### src/rtl/mem_arb_pkg.sv
// -----------------------------------------------------------------------------
// mem_arb_pkg
// Shared definitions for the memory port arbiter:
//   - arb_state_e : FSM state encoding (IDLE, BUSY, RESP)
//   - arb_src_e   : requester identifiers (SRC_IF, SRC_D)
//   - DEF_*       : default widths and limits used as parameter defaults
//   - pick_src()  : arbitration rule for the IDLE cycle
// -----------------------------------------------------------------------------
package mem_arb_pkg;

  typedef enum logic [1:0] {
    IDLE = 2'd0,
    BUSY = 2'd1,
    RESP = 2'd2
  } arb_state_e;

  typedef enum logic {
    SRC_IF = 1'b0,
    SRC_D  = 1'b1
  } arb_src_e;

  localparam int DEF_ADDR_W         = 32;
  localparam int DEF_DATA_W         = 32;
  localparam int DEF_MAX_D_BURST    = 4;
  localparam int DEF_TIMEOUT_CYCLES = 64;

  // Burst counter width: MAX_D_BURST is limited to 1..15.
  localparam int BURST_W = 4;

  // Data side has priority unless it has already taken its allowance of
  // back-to-back grants while fetch was waiting.
  function automatic arb_src_e pick_src(input logic if_req,
                                        input logic d_req,
                                        input logic burst_full);
    if (d_req && !(if_req && burst_full)) begin
      return SRC_D;
    end
    return SRC_IF;
  endfunction

endpackage

### src/rtl/mem_arb_timer.sv
// -----------------------------------------------------------------------------
// mem_arb_timer
// Counts cycles while enabled; flags expiry once the count reaches
// TIMEOUT_CYCLES-1. Used by mem_port_arbiter only when MEM_ARB_TIMEOUT_EN
// is defined.
// Ports:
//   clk     : clock, rising edge
//   rst_n   : asynchronous active-low reset
//   clr     : synchronous clear of the count (priority over en)
//   en      : count enable
//   expired : high while count == TIMEOUT_CYCLES-1
// -----------------------------------------------------------------------------
module mem_arb_timer
  import mem_arb_pkg::*;
#(
  parameter int TIMEOUT_CYCLES = DEF_TIMEOUT_CYCLES
) (
  input  logic clk,
  input  logic rst_n,
  input  logic clr,
  input  logic en,
  output logic expired
);

  localparam int CNT_W = (TIMEOUT_CYCLES > 1) ? $clog2(TIMEOUT_CYCLES) : 1;
  localparam logic [CNT_W-1:0] LAST = CNT_W'(TIMEOUT_CYCLES - 1);

  logic [CNT_W-1:0] cnt;

  always_ff @(posedge clk or negedge rst_n) begin
    if (!rst_n) begin
      cnt <= '0;
    end else if (clr) begin
      cnt <= '0;
    end else if (en && !expired) begin
      cnt <= cnt + 1'b1;
    end
  end

  assign expired = (cnt == LAST);

endmodule

### src/rtl/mem_port_arbiter.sv
// -----------------------------------------------------------------------------
// mem_port_arbiter
// Shares one memory port between instruction fetch (IF) and data access (D).
// One transaction at a time: IDLE (arbitrate + capture) -> BUSY (wait for
// mem_ready) -> RESP (one-cycle ack to the granted side) -> IDLE.
// Data has priority; after MAX_D_BURST consecutive D grants with fetch
// pending, fetch wins the next arbitration. All outputs are registered.
//
// Optional feature (macro MEM_ARB_TIMEOUT_EN): a BUSY watchdog aborts the
// transaction after TIMEOUT_CYCLES cycles without mem_ready; the ack is then
// issued together with err=1 and rdata is left untouched. Without the macro
// BUSY waits indefinitely and err stays 0.
//
// Ports:
//   clk, rst_n                  : clock (rising edge), async active-low reset
//   if_req/if_addr              : fetch request (level) and address
//   if_ack/if_rdata             : fetch completion pulse and read data
//   d_req/d_we/d_addr/d_wdata   : data request, store flag, address, data
//   d_ack/d_rdata               : data completion pulse and load data
//   mem_req/mem_we/mem_addr/
//   mem_wdata                   : memory request and attributes
//   mem_ready/mem_rdata         : memory completion and read data
//   err                         : timeout flag, coincides with aborted ack
//   busy                        : high whenever the FSM is not IDLE
// -----------------------------------------------------------------------------
module mem_port_arbiter
  import mem_arb_pkg::*;
#(
  parameter int ADDR_W         = DEF_ADDR_W,
  parameter int DATA_W         = DEF_DATA_W,
  parameter int MAX_D_BURST    = DEF_MAX_D_BURST,
  parameter int TIMEOUT_CYCLES = DEF_TIMEOUT_CYCLES
) (
  input  logic              clk,
  input  logic              rst_n,
  input  logic              if_req,
  input  logic [ADDR_W-1:0] if_addr,
  output logic              if_ack,
  output logic [DATA_W-1:0] if_rdata,
  input  logic              d_req,
  input  logic              d_we,
  input  logic [ADDR_W-1:0] d_addr,
  input  logic [DATA_W-1:0] d_wdata,
  output logic              d_ack,
  output logic [DATA_W-1:0] d_rdata,
  output logic              mem_req,
  output logic              mem_we,
  output logic [ADDR_W-1:0] mem_addr,
  output logic [DATA_W-1:0] mem_wdata,
  input  logic              mem_ready,
  input  logic [DATA_W-1:0] mem_rdata,
  output logic              err,
  output logic              busy
);

  localparam logic [BURST_W-1:0] BURST_MAX = BURST_W'(MAX_D_BURST);

  if (MAX_D_BURST < 1 || MAX_D_BURST > 15 || TIMEOUT_CYCLES < 1) begin : g_bad_cfg
    $error("mem_port_arbiter: MAX_D_BURST or TIMEOUT_CYCLES out of range");
  end

  arb_state_e         state, state_nxt;
  arb_src_e           src, src_nxt;
  logic [BURST_W-1:0] burst_cnt, burst_cnt_nxt;
  logic               burst_full;
  arb_src_e           grant_src;
  logic               timeout_hit;

  logic               mem_req_nxt, mem_we_nxt;
  logic [ADDR_W-1:0]  mem_addr_nxt;
  logic [DATA_W-1:0]  mem_wdata_nxt;
  logic               if_ack_nxt, d_ack_nxt, err_nxt;
  logic [DATA_W-1:0]  if_rdata_nxt, d_rdata_nxt;

  assign burst_full = (burst_cnt == BURST_MAX);
  assign grant_src  = pick_src(if_req, d_req, burst_full);

`ifdef MEM_ARB_TIMEOUT_EN
  logic timer_expired;

  // Count is held at zero outside BUSY so each transaction starts fresh.
  mem_arb_timer #(
    .TIMEOUT_CYCLES (TIMEOUT_CYCLES)
  ) u_timer (
    .clk     (clk),
    .rst_n   (rst_n),
    .clr     (state != BUSY),
    .en      (state == BUSY),
    .expired (timer_expired)
  );

  assign timeout_hit = timer_expired;
`else
  assign timeout_hit = 1'b0;
`endif

  // ---- state register ----
  always_ff @(posedge clk or negedge rst_n) begin
    if (!rst_n) begin
      state     <= IDLE;
      src       <= SRC_IF;
      burst_cnt <= '0;
    end else begin
      state     <= state_nxt;
      src       <= src_nxt;
      burst_cnt <= burst_cnt_nxt;
    end
  end

  // ---- next-state and next-output logic ----
  always_comb begin
    state_nxt     = state;
    src_nxt       = src;
    burst_cnt_nxt = burst_cnt;
    mem_req_nxt   = mem_req;
    mem_we_nxt    = mem_we;
    mem_addr_nxt  = mem_addr;
    mem_wdata_nxt = mem_wdata;
    if_ack_nxt    = 1'b0;
    d_ack_nxt     = 1'b0;
    err_nxt       = 1'b0;
    if_rdata_nxt  = if_rdata;
    d_rdata_nxt   = d_rdata;

    unique case (state)
      IDLE: begin
        if (if_req || d_req) begin
          state_nxt   = BUSY;
          mem_req_nxt = 1'b1;
          src_nxt     = grant_src;
          if (grant_src == SRC_D) begin
            mem_we_nxt    = d_we;
            mem_addr_nxt  = d_addr;
            mem_wdata_nxt = d_wdata;
            // A D grant with fetch waiting implies burst_cnt < MAX, so the
            // increment can never pass the saturation value.
            burst_cnt_nxt = if_req ? burst_cnt + 1'b1 : '0;
          end else begin
            mem_we_nxt    = 1'b0;
            mem_addr_nxt  = if_addr;
            burst_cnt_nxt = '0;
          end
        end
      end

      BUSY: begin
        // mem_ready in the expiry cycle still completes normally.
        if (mem_ready) begin
          state_nxt   = RESP;
          mem_req_nxt = 1'b0;
          if (src == SRC_IF) begin
            if_ack_nxt   = 1'b1;
            if_rdata_nxt = mem_rdata;
          end else begin
            d_ack_nxt = 1'b1;
            if (!mem_we) begin
              d_rdata_nxt = mem_rdata;
            end
          end
        end else if (timeout_hit) begin
          state_nxt   = RESP;
          mem_req_nxt = 1'b0;
          err_nxt     = 1'b1;
          if (src == SRC_IF) begin
            if_ack_nxt = 1'b1;
          end else begin
            d_ack_nxt = 1'b1;
          end
        end
      end

      RESP: begin
        state_nxt = IDLE;
      end

      default: begin
        state_nxt = IDLE;
      end
    endcase
  end

  // ---- registered outputs ----
  always_ff @(posedge clk or negedge rst_n) begin
    if (!rst_n) begin
      mem_req   <= 1'b0;
      mem_we    <= 1'b0;
      mem_addr  <= '0;
      mem_wdata <= '0;
      if_ack    <= 1'b0;
      d_ack     <= 1'b0;
      if_rdata  <= '0;
      d_rdata   <= '0;
      err       <= 1'b0;
      busy      <= 1'b0;
    end else begin
      mem_req   <= mem_req_nxt;
      mem_we    <= mem_we_nxt;
      mem_addr  <= mem_addr_nxt;
      mem_wdata <= mem_wdata_nxt;
      if_ack    <= if_ack_nxt;
      d_ack     <= d_ack_nxt;
      if_rdata  <= if_rdata_nxt;
      d_rdata   <= d_rdata_nxt;
      err       <= err_nxt;
      busy      <= (state_nxt != IDLE);
    end
  end

endmodule

### config.mk
export PLATFORM = asap7
export DESIGN_NAME = mem_port_arbiter
export DESIGN_NICKNAME = d
export VERILOG_FILES = /design/src/rtl/mem_arb_pkg.sv /design/src/rtl/mem_arb_timer.sv /design/src/rtl/mem_port_arbiter.sv
export SDC_FILE = /design/constraint.sdc
export NUM_CORES = 1
export LEC_CHECK = 0
export BUFFER_PORTS_ARGS = -buffer_cell BUFx2_ASAP7_75t_R
export CAP_MARGIN = 30
export CORE_MARGIN = 1
export CORE_UTILIZATION = 45
export CORNER = TC
export DETAILED_ROUTE_END_ITERATION = 16
export GPL_ROUTABILITY_DRIVEN = 0
export GPL_TIMING_DRIVEN = 0
export PLACE_DENSITY = 0.73
export SETUP_SLACK_MARGIN = 5.0
export SYNTH_ARGS = -nofsm -noshare
export SYNTH_HDL_FRONTEND = slang
export SYNTH_SLANG_ARGS = --single-unit
### constraint.sdc
# times in ps, capacitances in fF
create_clock -name clk -period 690 [get_ports clk]
set_input_delay 69 -clock clk [delete_from_list [all_inputs] [get_ports clk]]
set_output_delay 69 -clock clk [all_outputs]
set_load 1 [all_outputs]
=== Word level (Yosys, flattened, before mapping) ===
Index checks and enable logic that the tools add are counted.
Widths: inputs -> output; s select.

* Add/sub/neg operators: 1
* Reductions and logical operators: 12
* Equality and inequality tests: 4
* Multiplexer cells: 19
* Bitwise logic cells: 2

{| class="wikitable"
|+ Operators by type and width
! kind !! count
|-
| $mux 32 || 1
|-
| $mux 1 || 12
|-
| $reduce_and 3->1 || 3
|-
| $mux 4 || 2
|-
| $add 4x1->4 const B || 1
|-
| $eq 4x3->1 const B || 1
|-
| $mux 2 || 2
|-
| $ne 2x2->1 const B || 2
|-
| $pmux 2 s2 || 1
|-
| $reduce_and 4->1 || 1
|-
| $reduce_bool 2->1 || 2
|-
| $eq 2x1->1 const B || 1
|-
| $logic_and 1x1->1 || 2
|-
| $logic_not 2->1 || 1
|-
| $not 1->1 || 2
|-
| $pmux 1 s2 || 1
|-
| $reduce_and 2->1 || 1
|-
| $logic_not 1->1 || 1
|-
| $logic_or 1x1->1 || 1
|}

* Bits of input ports: 134
* Register bits: 140
* Output and inout port bits: 134

=== Depth between registers and ports, before layout ===
Gate-level depths: netlist of the first run.

* Word-level depth: 7
* Gate-level depth with buffers: 8
* Mapped depth without buffers: 4

=== Least setup slack after synthesis of the first run ===
Ideal clock, no wire load.

* Kind: flip-flop to flip-flop
* From: register burst_cnt[1]
* To: register mem_wdata[10]
* Slack: 428.3 ps
* Clock period less this slack: 261.7 ps
* Stages on the path, launching flop included: 8
* Path buffers: 3
* Arrival: 233.8 ps
* Library setup time: 27.9 ps
* Path through: DFFASRHQNx1 -> NAND2x2 -> OR4x1 -> BUFx6f -> AND3x2 -> BUFx12f -> BUFx12f -> OAI22x1

* Longest elaborated chain between the ends: 7

{| class="wikitable"
|+ Ends and longest elaborated chain
! item !! line !! source
|-
| start: declaration || mem_port_arbiter.sv:64 || <nowiki>logic [BURST_W-1:0] burst_cnt, burst_cnt_nxt;</nowiki>
|-
| start signal: assignment || mem_port_arbiter.sv:106 || <nowiki>burst_cnt <= burst_cnt_nxt;</nowiki>
|-
| $eq 4x3->1 || mem_port_arbiter.sv:75 || <nowiki>assign burst_full = (burst_cnt == BURST_MAX);</nowiki>
|-
| $logic_and 1x1->1 || mem_arb_pkg.sv:35 || <nowiki>if (d_req && !(if_req && burst_full)) begin</nowiki>
|-
| $logic_not 1->1 || mem_arb_pkg.sv:35 ||
|-
| $logic_and 1x1->1 || mem_arb_pkg.sv:35 ||
|-
| $mux 1 || mem_arb_pkg.sv:35 ||
|-
| $mux 1 || mem_arb_pkg.sv:38 || <nowiki>return SRC_IF;</nowiki>
|-
| $reduce_and 3->1 (no source line) || n/a ||
|-
| end signal: assignment || mem_port_arbiter.sv:199 || <nowiki>mem_wdata <= mem_wdata_nxt;</nowiki>
|-
| end: declaration || mem_port_arbiter.sv:49 || <nowiki>output logic [DATA_W-1:0] mem_wdata,</nowiki>
|}

Every way passes these cells.
A chain may end at the register's enable or synchronous reset.

=== Final worst setup path of the first run ===
* From: register burst_cnt[1]
* To: register mem_wdata[9]

The elaborated chain is that of the path after synthesis.

==> results of run 1 <==
-- worst max-delay path by stage --
stage | end | slack, ps | cells after the start
5_1_grt | mem_wdata[10] | 404 | 7
3_3_place_gp | mem_addr[19] | 367 | 1
4_1_cts | mem_wdata[19] | 415 | 7
2_1_floorplan | mem_wdata[10] | 428 | 7
3_5_place_dp | mem_wdata[9] | 412 | 8
6_report | mem_wdata[9] | 413 | 7
-- cells in the mapped netlist, types with 4 or more instances --
cell and number:
DFFASRHQNx1 140, OA21x2 4, OA211x2 32, INVx1 145
AO21x1 70, OAI22x1 32, BUFx2 41, NAND2x1 34
AO221x1 32, BUFx3 7, NOR2x1 33, BUFx12f 4
AND3x1 65
-- kinds of logic after synthesis --
logic type / Yosys count / share of synthesized area [%]
AND/OR/NAND/NOR: 148 / 13.5
AO/OA/AOI/OAI: 175 / 20.7
other: 2 / 0.0893
buffers and inverters: 199 / 11.5
flip-flops: 140 / 54.2
-- per-stage QoR --
step | util (%) | power, µW
3_5_place_dp | 59.5 | 1020
3_3_place_gp | 59.1 | 1010
6_report | 61.8 | 1230
4_1_cts | 61.8 | 1240
2_1_floorplan | - | 822
5_1_grt | 61.8 | 1280
-- worst register-to-register path, stage delays in order, from the launching register on --
cell         delay [ps]
DFFASRHQNx1          85
NAND2x2              17
OR4x1                43
BUFx6f               24
AND3x2               24
BUFx12f              21
BUFx12f              23
OAI22x1              17
-- state kept, by name, summed over array words and instances (netlist names), 2 cells and up --
| signal | count |
|---|---|
| mem_addr | 32 |
| d_rdata | 32 |
| burst_cnt | 4 |
| if_rdata | 32 |
| mem_wdata | 32 |
| state | 2 |
-- per-layer routing --
| metal | up-vias | GRT usage [%] |
|---|---|---|
| M3 | 611 | 18.3 |
| M1 | 2908 | - |
| M4 | 140 | 6.63 |
| M7 | - | 0 |
| M2 | 4121 | 23.1 |
| M5 | 0 | 3.08 |
| M6 | 0 | 0 |
-- final cells by class --
| class | instances | area share [%] |
|---|---|---|
| inverter | 145 | 4.79 |
| tap | 108 | 2.38 |
| clock inverter | 12 | 0.815 |
| tie | 141 | 4.66 |
| buffer | 54 | 3.73 |
| multi-input combinational | 323 | 25.3 |
| timing repair buffer | 269 | 15.4 |
| clock buffer | 20 | 2.88 |
| sequential | 140 | 40.1 |
-- power breakdown --
part | leakage, µW | switching [µW] | total, µW | internal [µW]
Sequential | 0.0239 | 62.2 | 462 | 400
Combinational | 0.0576 | 273 | 547 | 274
Clock | 0.00692 | 102 | 224 | 122
-- repair_timing --
item / 4_1_cts / 5_1_grt
hold buffers: 1 / 0
hold endpoints to repair: 3 / 0
endpoints found under the setup margin: 0 / 0
==> run metrics, run 1 <==
multi-input logic area=33.5 µm²; total number of vias=just under 8,000; Max Slew Vio Count=0; synthesized area per cell=between 0.1 and 0.15 µm²; Syn Inst Count=664; setup violators final=0; dpl hpwl=~1800 µm; Clock Tree Root=BUFx4; register area share after synthesis=54.2%; DRC=0; cell taking the most area after synthesis=DFFASRHQNx1; WL final=around 2400 µm; FMAX=~3600 MHz; CTS clk-pin slew, worst paths=about 19 ps; setup ws final=413 ps; Post-synth ARST share=100%; fin crit period=~280 ps; crit-path max cell delay=approximately 85 ps; GRT Overall Usage=10.2%; Hold Path Depth=3; DR pass1 iterations=4; Final Hold Viols=0; register area=between 50 and 60 µm²; fill count=1,179; H-tree depth=4; Post-CTS Resized=0; CTS tree=built; R2R setup slack=413 ps; RSZ-0062 raised after global routing=false; WP data required=around 750 ps; CTS Buffer Depth=2; Yosys cell types=27; largest net degree at the start of global routing=57; Final Non-Filler Cells=between 1,000 and 1,500; layout cell share with drive strength beyond 1=between 30 and 40%; number of DRC markers in iteration 0=around 190; cell mode on critical path=BUFx12f; WL per Instance=1.95 µm; vias in the first global route=around 7,400; first-pass GRT wire length=3690 µm; CTS Sinks=140; Clock Latency Late Sink=83 ps; full die area=281 µm²; area of the mapped netlist=about 100 µm²; die height=between 15 and 20 µm; Rel. slew slack=approximately 65%; worst reg2reg endpoint=mem_wdata[9]; Hold Crit Endpoint=mem_wdata[21]; Worst Hold Class=primary input to register; Post-CTS Setup Repair Bufs=0; Placed Cells=approximately 1,200; Worst Path Max Fanout=10; Starting Density=45.7%; FF+latch count, synth=140; final hold slack=approximately 5.9 ps; Final period util=40.2%; post-route setup TNS=0 ps; Bufs and invs on worst path=3; CP max-delay cell=DFFASRHQNx1; maxcap violations=0; M3 WL post-DR=~1000 µm; WL M2=between 800 and 900 µm; hold wc startpoint=d_wdata[21]; DR top layer=M5; core area=about 210 µm²; routed wl M4=roughly 380 µm; Design Area, Final=132 µm²; grt total ovfl=0; antenna-violating nets left=0; Top Ports=between 200 and 300; Setup crit end kind=register; crit-path leading delay family=flip-flops; status=complete, no violations; final clock skew=slightly above 5 ps; Setup Crit Path Kind=register to register; CP Launch Type=register; Synth Flop Type=DFFASRHQNx1; total placed instance area=roughly 130 µm²; crit path from=burst_cnt[1]; Worst Reg2Reg Path Length in Cells=7; CP Cell Sequence=NAND2x2 > OR4x1 > BUFx6f > AND3x2 > BUFx12f > BUFx12f > OAI22x1; power per cell area=roughly 9300 nW/µm²; worst-margin pin slew=approximately 110 ps; Placement Rows=54; Static Leak=just under 0.09 µW; total CTS buffers=17; dpl ws=between 400 and 500 ps; die width=16.8 µm; dominant cells by area after synthesis=DFFASRHQNx1 (54%), INVx1 (6.5%), AO21x1 (6.3%); most common cell after layout, fill and taps aside=BUFx2; Yosys warnings=1; vias per cell=between 6 and 7; Final Net Count=1,225; layout overhead on the synthesized area=35.2%; worst r2r src=burst_cnt[1]; most frequent cells in the layout=BUFx2 (308), INVx1 (145), DFFASRHQNx1 (140), TIEHIx1 (140), AO21x1 (70); n_diodes=0; peak supply drop=around 2.7 mV; port buffer count=266; top cell type's share of synthesized area=between 50% and 60%; CP arrival=around 340 ps
(Power assumes the default switching activity.)
==> inputs of run 2 (changes only) <==
==> constraint.sdc (replaced) <==
# times in ps, capacitances in fF
create_clock -name clk -period 260 [get_ports clk]
set_input_delay 26 -clock clk [delete_from_list [all_inputs] [get_ports clk]]
set_output_delay 26 -clock clk [all_outputs]
set_load 1 [all_outputs]
==> run metrics, run 2 (synthesis results as in run 1) <==
setup ws final=4.48 ps; multi-input logic area=~34 µm²; WL per Instance=between 1.5 and 2 µm; first-pass GRT wire length=about 4300 µm; power per cell area=around 22,000 nW/µm²; die height=about 17 µm; CP arrival=316 ps; vias in the first global route=roughly 9,000; Final Net Count=approximately 1,500; maxcap violations=0; Placement Rows=54; Tot Pwr=3460 µW; Setup Crit Path Kind=register to register; CP max-delay cell=DFFASRHQNx1; most common cell after layout, fill and taps aside=BUFx2; layout cell share with drive strength beyond 1=about 50%; Final period util=between 90% and 100%; M3 WL post-DR=around 1400 µm; total placed instance area=roughly 130 µm²; CTS clk-pin slew, worst paths=around 16 ps; dpl ws=-12.9 ps; RSZ-0062 raised after global routing=true; dpl hpwl=about 1800 µm; status=complete, no violations; fill count=between 900 and 1,000; peak supply drop=8.56 mV; R2R setup slack=4 ps; most frequent cells in the layout=BUFx2 (590), INVx1 (144), DFFASRHQNx1 (140), TIEHIx1 (140), AO21x1 (70); n_diodes=0; final clock skew=5.26 ps; DR pass1 iterations=4; CTS tree=built; CTS Sinks=between 100 and 150; WL final=around 2900 µm; fin util=between 70% and 80%; crit-path max cell delay=63 ps; Final Hold Viols=0; WL M2=a little over 900 µm; final hold slack=around 4.5 ps; Rel. slew slack=56.6%; number of DRC markers in iteration 0=187; WP data required=320 ps; Worst Path Max Fanout=9; routed wl M4=about 440 µm; cell mode on critical path=BUFx6f; Static Leak=approximately 0.11 µW; H-tree depth=4; CTS Buffer Depth=2; port buffer count=~270; total number of vias=~9,500; DRC=0; GRT Overall Usage=between 10% and 20%; largest net degree at the start of global routing=57; Design Area, Final=around 160 µm²; Max Slew Vio Count=0; fin crit period=approximately 260 ps; Clock Tree Root=BUFx4; full die area=281 µm²; grt total ovfl=0; Clock Latency Late Sink=83 ps; worst-margin pin slew=around 140 ps; Setup crit end kind=register; FMAX=3910 MHz; setup violators final=0; layout overhead on the synthesized area=60.2%; Starting Density=about 46%; Worst Hold Class=primary input to register; CP Launch Type=register; CP Cell Sequence=BUFx3 > OR4x1 > BUFx6f > AND3x2 > BUFx12f > BUFx6f > OAI22x1; die width=16.8 µm; core area=about 210 µm²; register area=53.1 µm²; vias per cell=6.24; total CTS buffers=17; Top Ports=~270; antenna-violating nets left=0
==> run 2: worst paths after layout <==
kind | cells after the start | end | start
min reg2reg | 1 | mem_wdata[17] | mem_wdata[17]
min in group asynchronous | 5 | if_rdata[8] | rst_n
min | 4 | burst_cnt[2] | d_req
max in group asynchronous | 6 | mem_we | rst_n
max | 7 | mem_wdata[16] | burst_cnt[2]
max reg2reg | 7 | mem_wdata[16] | burst_cnt[2]
==> run 2: power breakdown <==
group | total (µW) | switching [µW] | internal, µW
registers | 1230 | 167 | 1060
clock network | 611 | 285 | 325
logic | 1620 | 789 | 830
total | 3460 | 1240 | 2220
==> run 2: per-layer routing <==
metal	track usage (%)	vias to the layer above	part of all wire, %
M2	25.5	4976	32
M7	0	-	0
M3	23.6	862	49
M1	-	3528	-
M5	2.94	0	3.8
M4	6.09	138	15
M6	0	0	0
==> run 2: metrics by stage <==
stage,std cells,TNS (ps)
after floorplan,803,0
after global placement,1177,-1876
after detailed placement,1179,-478
after CTS,1462,0
after global routing,1522,-4.30
final,1522,0
==> run 2: critical path: cells and delay by family, from the launching register on <==
family,cells,cell delay (ps)
DFF,1,63
and+or+nand+nor,2,61
buffers and inverters,4,92
AOI/OAI and AO/OA,1,14
==> run 2: area by class of cell <==
type,count,area share [%]
Tap cell,108,2.01
Inverter,145,4.05
Timing Repair Buffer,579,27.7
Buffer,54,3.38
Clock buffer,19,2.39
Clock inverter,13,1.34
Multi-Input combinational cell,323,21.4
Sequential cell,140,33.8
Tie cell,141,3.93
==> run 2: what timing repair did <==
action,in CTS,in global routing
pin swaps,1,3
resized for setup,1,27
endpoints found under the hold margin,163,53
setup endpoints to repair,83,110
cloned,0,3
hold buffers,244,53
setup buffers,7,4
==> inputs of run 3 (changes only) <==
==> constraint.sdc (replaced) <==
# times in ps, capacitances in fF
create_clock -name clk -period 260 [get_ports clk]
set_input_delay 52 -clock clk [delete_from_list [all_inputs] [get_ports clk]]
set_output_delay 52 -clock clk [all_outputs]
set_load 1 [all_outputs]
==> run metrics, run 3 (synthesis results as in run 1) <==
vias per cell=roughly 6.3; CTS tree=built; Final Non-Filler Cells=1,294; maxcap violations=0; fin crit period=255 ps; Static Leak=a little under 0.1 µW; n_diodes=0; worst-margin pin slew=between 100 and 150 ps; R2R setup slack=between 5 and 6 ps; core area=around 210 µm²; number of DRC markers in iteration 0=187; H-tree depth=4; vias in the first global route=7,743; Placement Rows=54; die height=roughly 17 µm; Final Hold Viols=0; Tot Pwr=roughly 3400 µW; CP arrival=approximately 310 ps; Clock Latency Late Sink=around 83 ps; layout cell share with drive strength beyond 1=40.6%; first-pass GRT wire length=around 4000 µm; setup violators final=0; final clock skew=between 5 and 6 ps; CTS Sinks=140; Worst Hold Class=primary input to register; CTS clk-pin slew, worst paths=roughly 18 ps; full die area=281 µm²; Starting Density=a little under half; Clock Tree Root=BUFx4; CP Launch Type=register; WL M2=862 µm; total CTS buffers=17; Placed Cells=around 1,200; fill count=between 1,000 and 1,500; status=complete, no violations; Max Slew Vio Count=0; FMAX=3930 MHz; grt total ovfl=0; layout overhead on the synthesized area=43.2%; Worst Path Max Fanout=9; dpl hpwl=1830 µm; DRC=0; Final Net Count=roughly 1,300; total number of vias=8,187; Top Ports=between 200 and 300; total placed instance area=roughly 130 µm²; peak supply drop=just under 8 mV; Rel. slew slack=between 50 and 60%; Final period util=97.9%; CTS Buffer Depth=2; port buffer count=between 200 and 300; Setup crit end kind=register; DR pass1 iterations=4; power per cell area=24,000 nW/µm²; largest net degree at the start of global routing=57; routed wl M4=between 300 and 400 µm; M3 WL post-DR=between 1000 and 1500 µm; antenna-violating nets left=0; Setup Crit Path Kind=register to register; WP data required=320 ps; Design Area, Final=~140 µm²; most frequent cells in the layout=BUFx2 (363), INVx1 (144), DFFASRHQNx1 (140), TIEHIx1 (140), AO21x1 (70); WL final=2480 µm; RSZ-0062 raised after global routing=true; most common cell after layout, fill and taps aside=BUFx2; die width=between 15 and 20 µm; GRT Overall Usage=between 10% and 20%; WL per Instance=1.92 µm
run 3: per-stage QoR:
step	setup WS, ps	hold WS [ps]	TNS, ps	util [%]
4_1_cts	3.03	0.206	0	64.8
3_5_place_dp	-12.9	56.7	-478	59.5
5_1_grt	-0.681	0.0221	-1.23	65.5
2_1_floorplan	0.441	30.8	0	-
6_report	5.39	3.80	0	65.5
3_3_place_gp	-41.9	56.2	-5516	59.1
run 3: routing by layer:
layer  up-vias  share of wire (%)  GRT usage [%]
M7           -                  0              0
M3         652                 46           20.2
M2        4329                 35           23.1
M1        3072                  -              -
M5           0                4.0           2.98
M4         134                 16           6.73
M6           0                  0              0
run 3: cell type report:
class                      instances  area [µm²]  area share (%)
buffer                            54        5.31            3.78
clock buffer                      19        3.75            2.67
clock inverter                    13        2.10            1.50
inverter                         145        6.36            4.53
multi-input combinational        323        33.6            23.9
sequential                       140        53.1            37.8
tap                              108        3.15            2.24
tie                              141        6.17            4.40
timing repair buffer             351        26.8            19.1
run 3: path summary, 6_finish.rpt:
check                         startpoint             to  cells past startpoint
min                           d_addr[12]   mem_addr[12]                      3
max in group asynchronous          rst_n   mem_addr[28]                      4
min reg2reg                mem_wdata[17]  mem_wdata[17]                      1
max                         burst_cnt[2]  mem_wdata[17]                      7
max reg2reg                 burst_cnt[2]  mem_wdata[17]                      7
min in group asynchronous          rst_n    if_rdata[8]                      3
run 3: worst max-delay path: stages, from the launching register on:
cell	delay, ps
DFFASRHQNx1	62
BUFx3	25
OR4x1	40
BUFx6f	21
AND3x2	21
BUFx12f	22
BUFx6f	23
OAI22x1	13
run 3: report_power, final:
part / switching, µW / total [µW] / internal (µW) / leakage (µW)
Clock: 286 / 611 / 325 / 0.00712
Sequential: 164 / 1230 / 1060 / 0.0239
Combinational: 750 / 1530 / 779 / 0.0663
Total: 1200 / 3370 / 2170 / 0.0973
run 3: repair_timing:
action | CTS | global route
hold buffers | 66 | 4
endpoints found under the hold margin | 102 | 4
pin swaps | 1 | 3
cloned | 0 | 3
setup buffers | 7 | 3
setup endpoints to repair | 83 | 109
gates resized for setup | 1 | 27
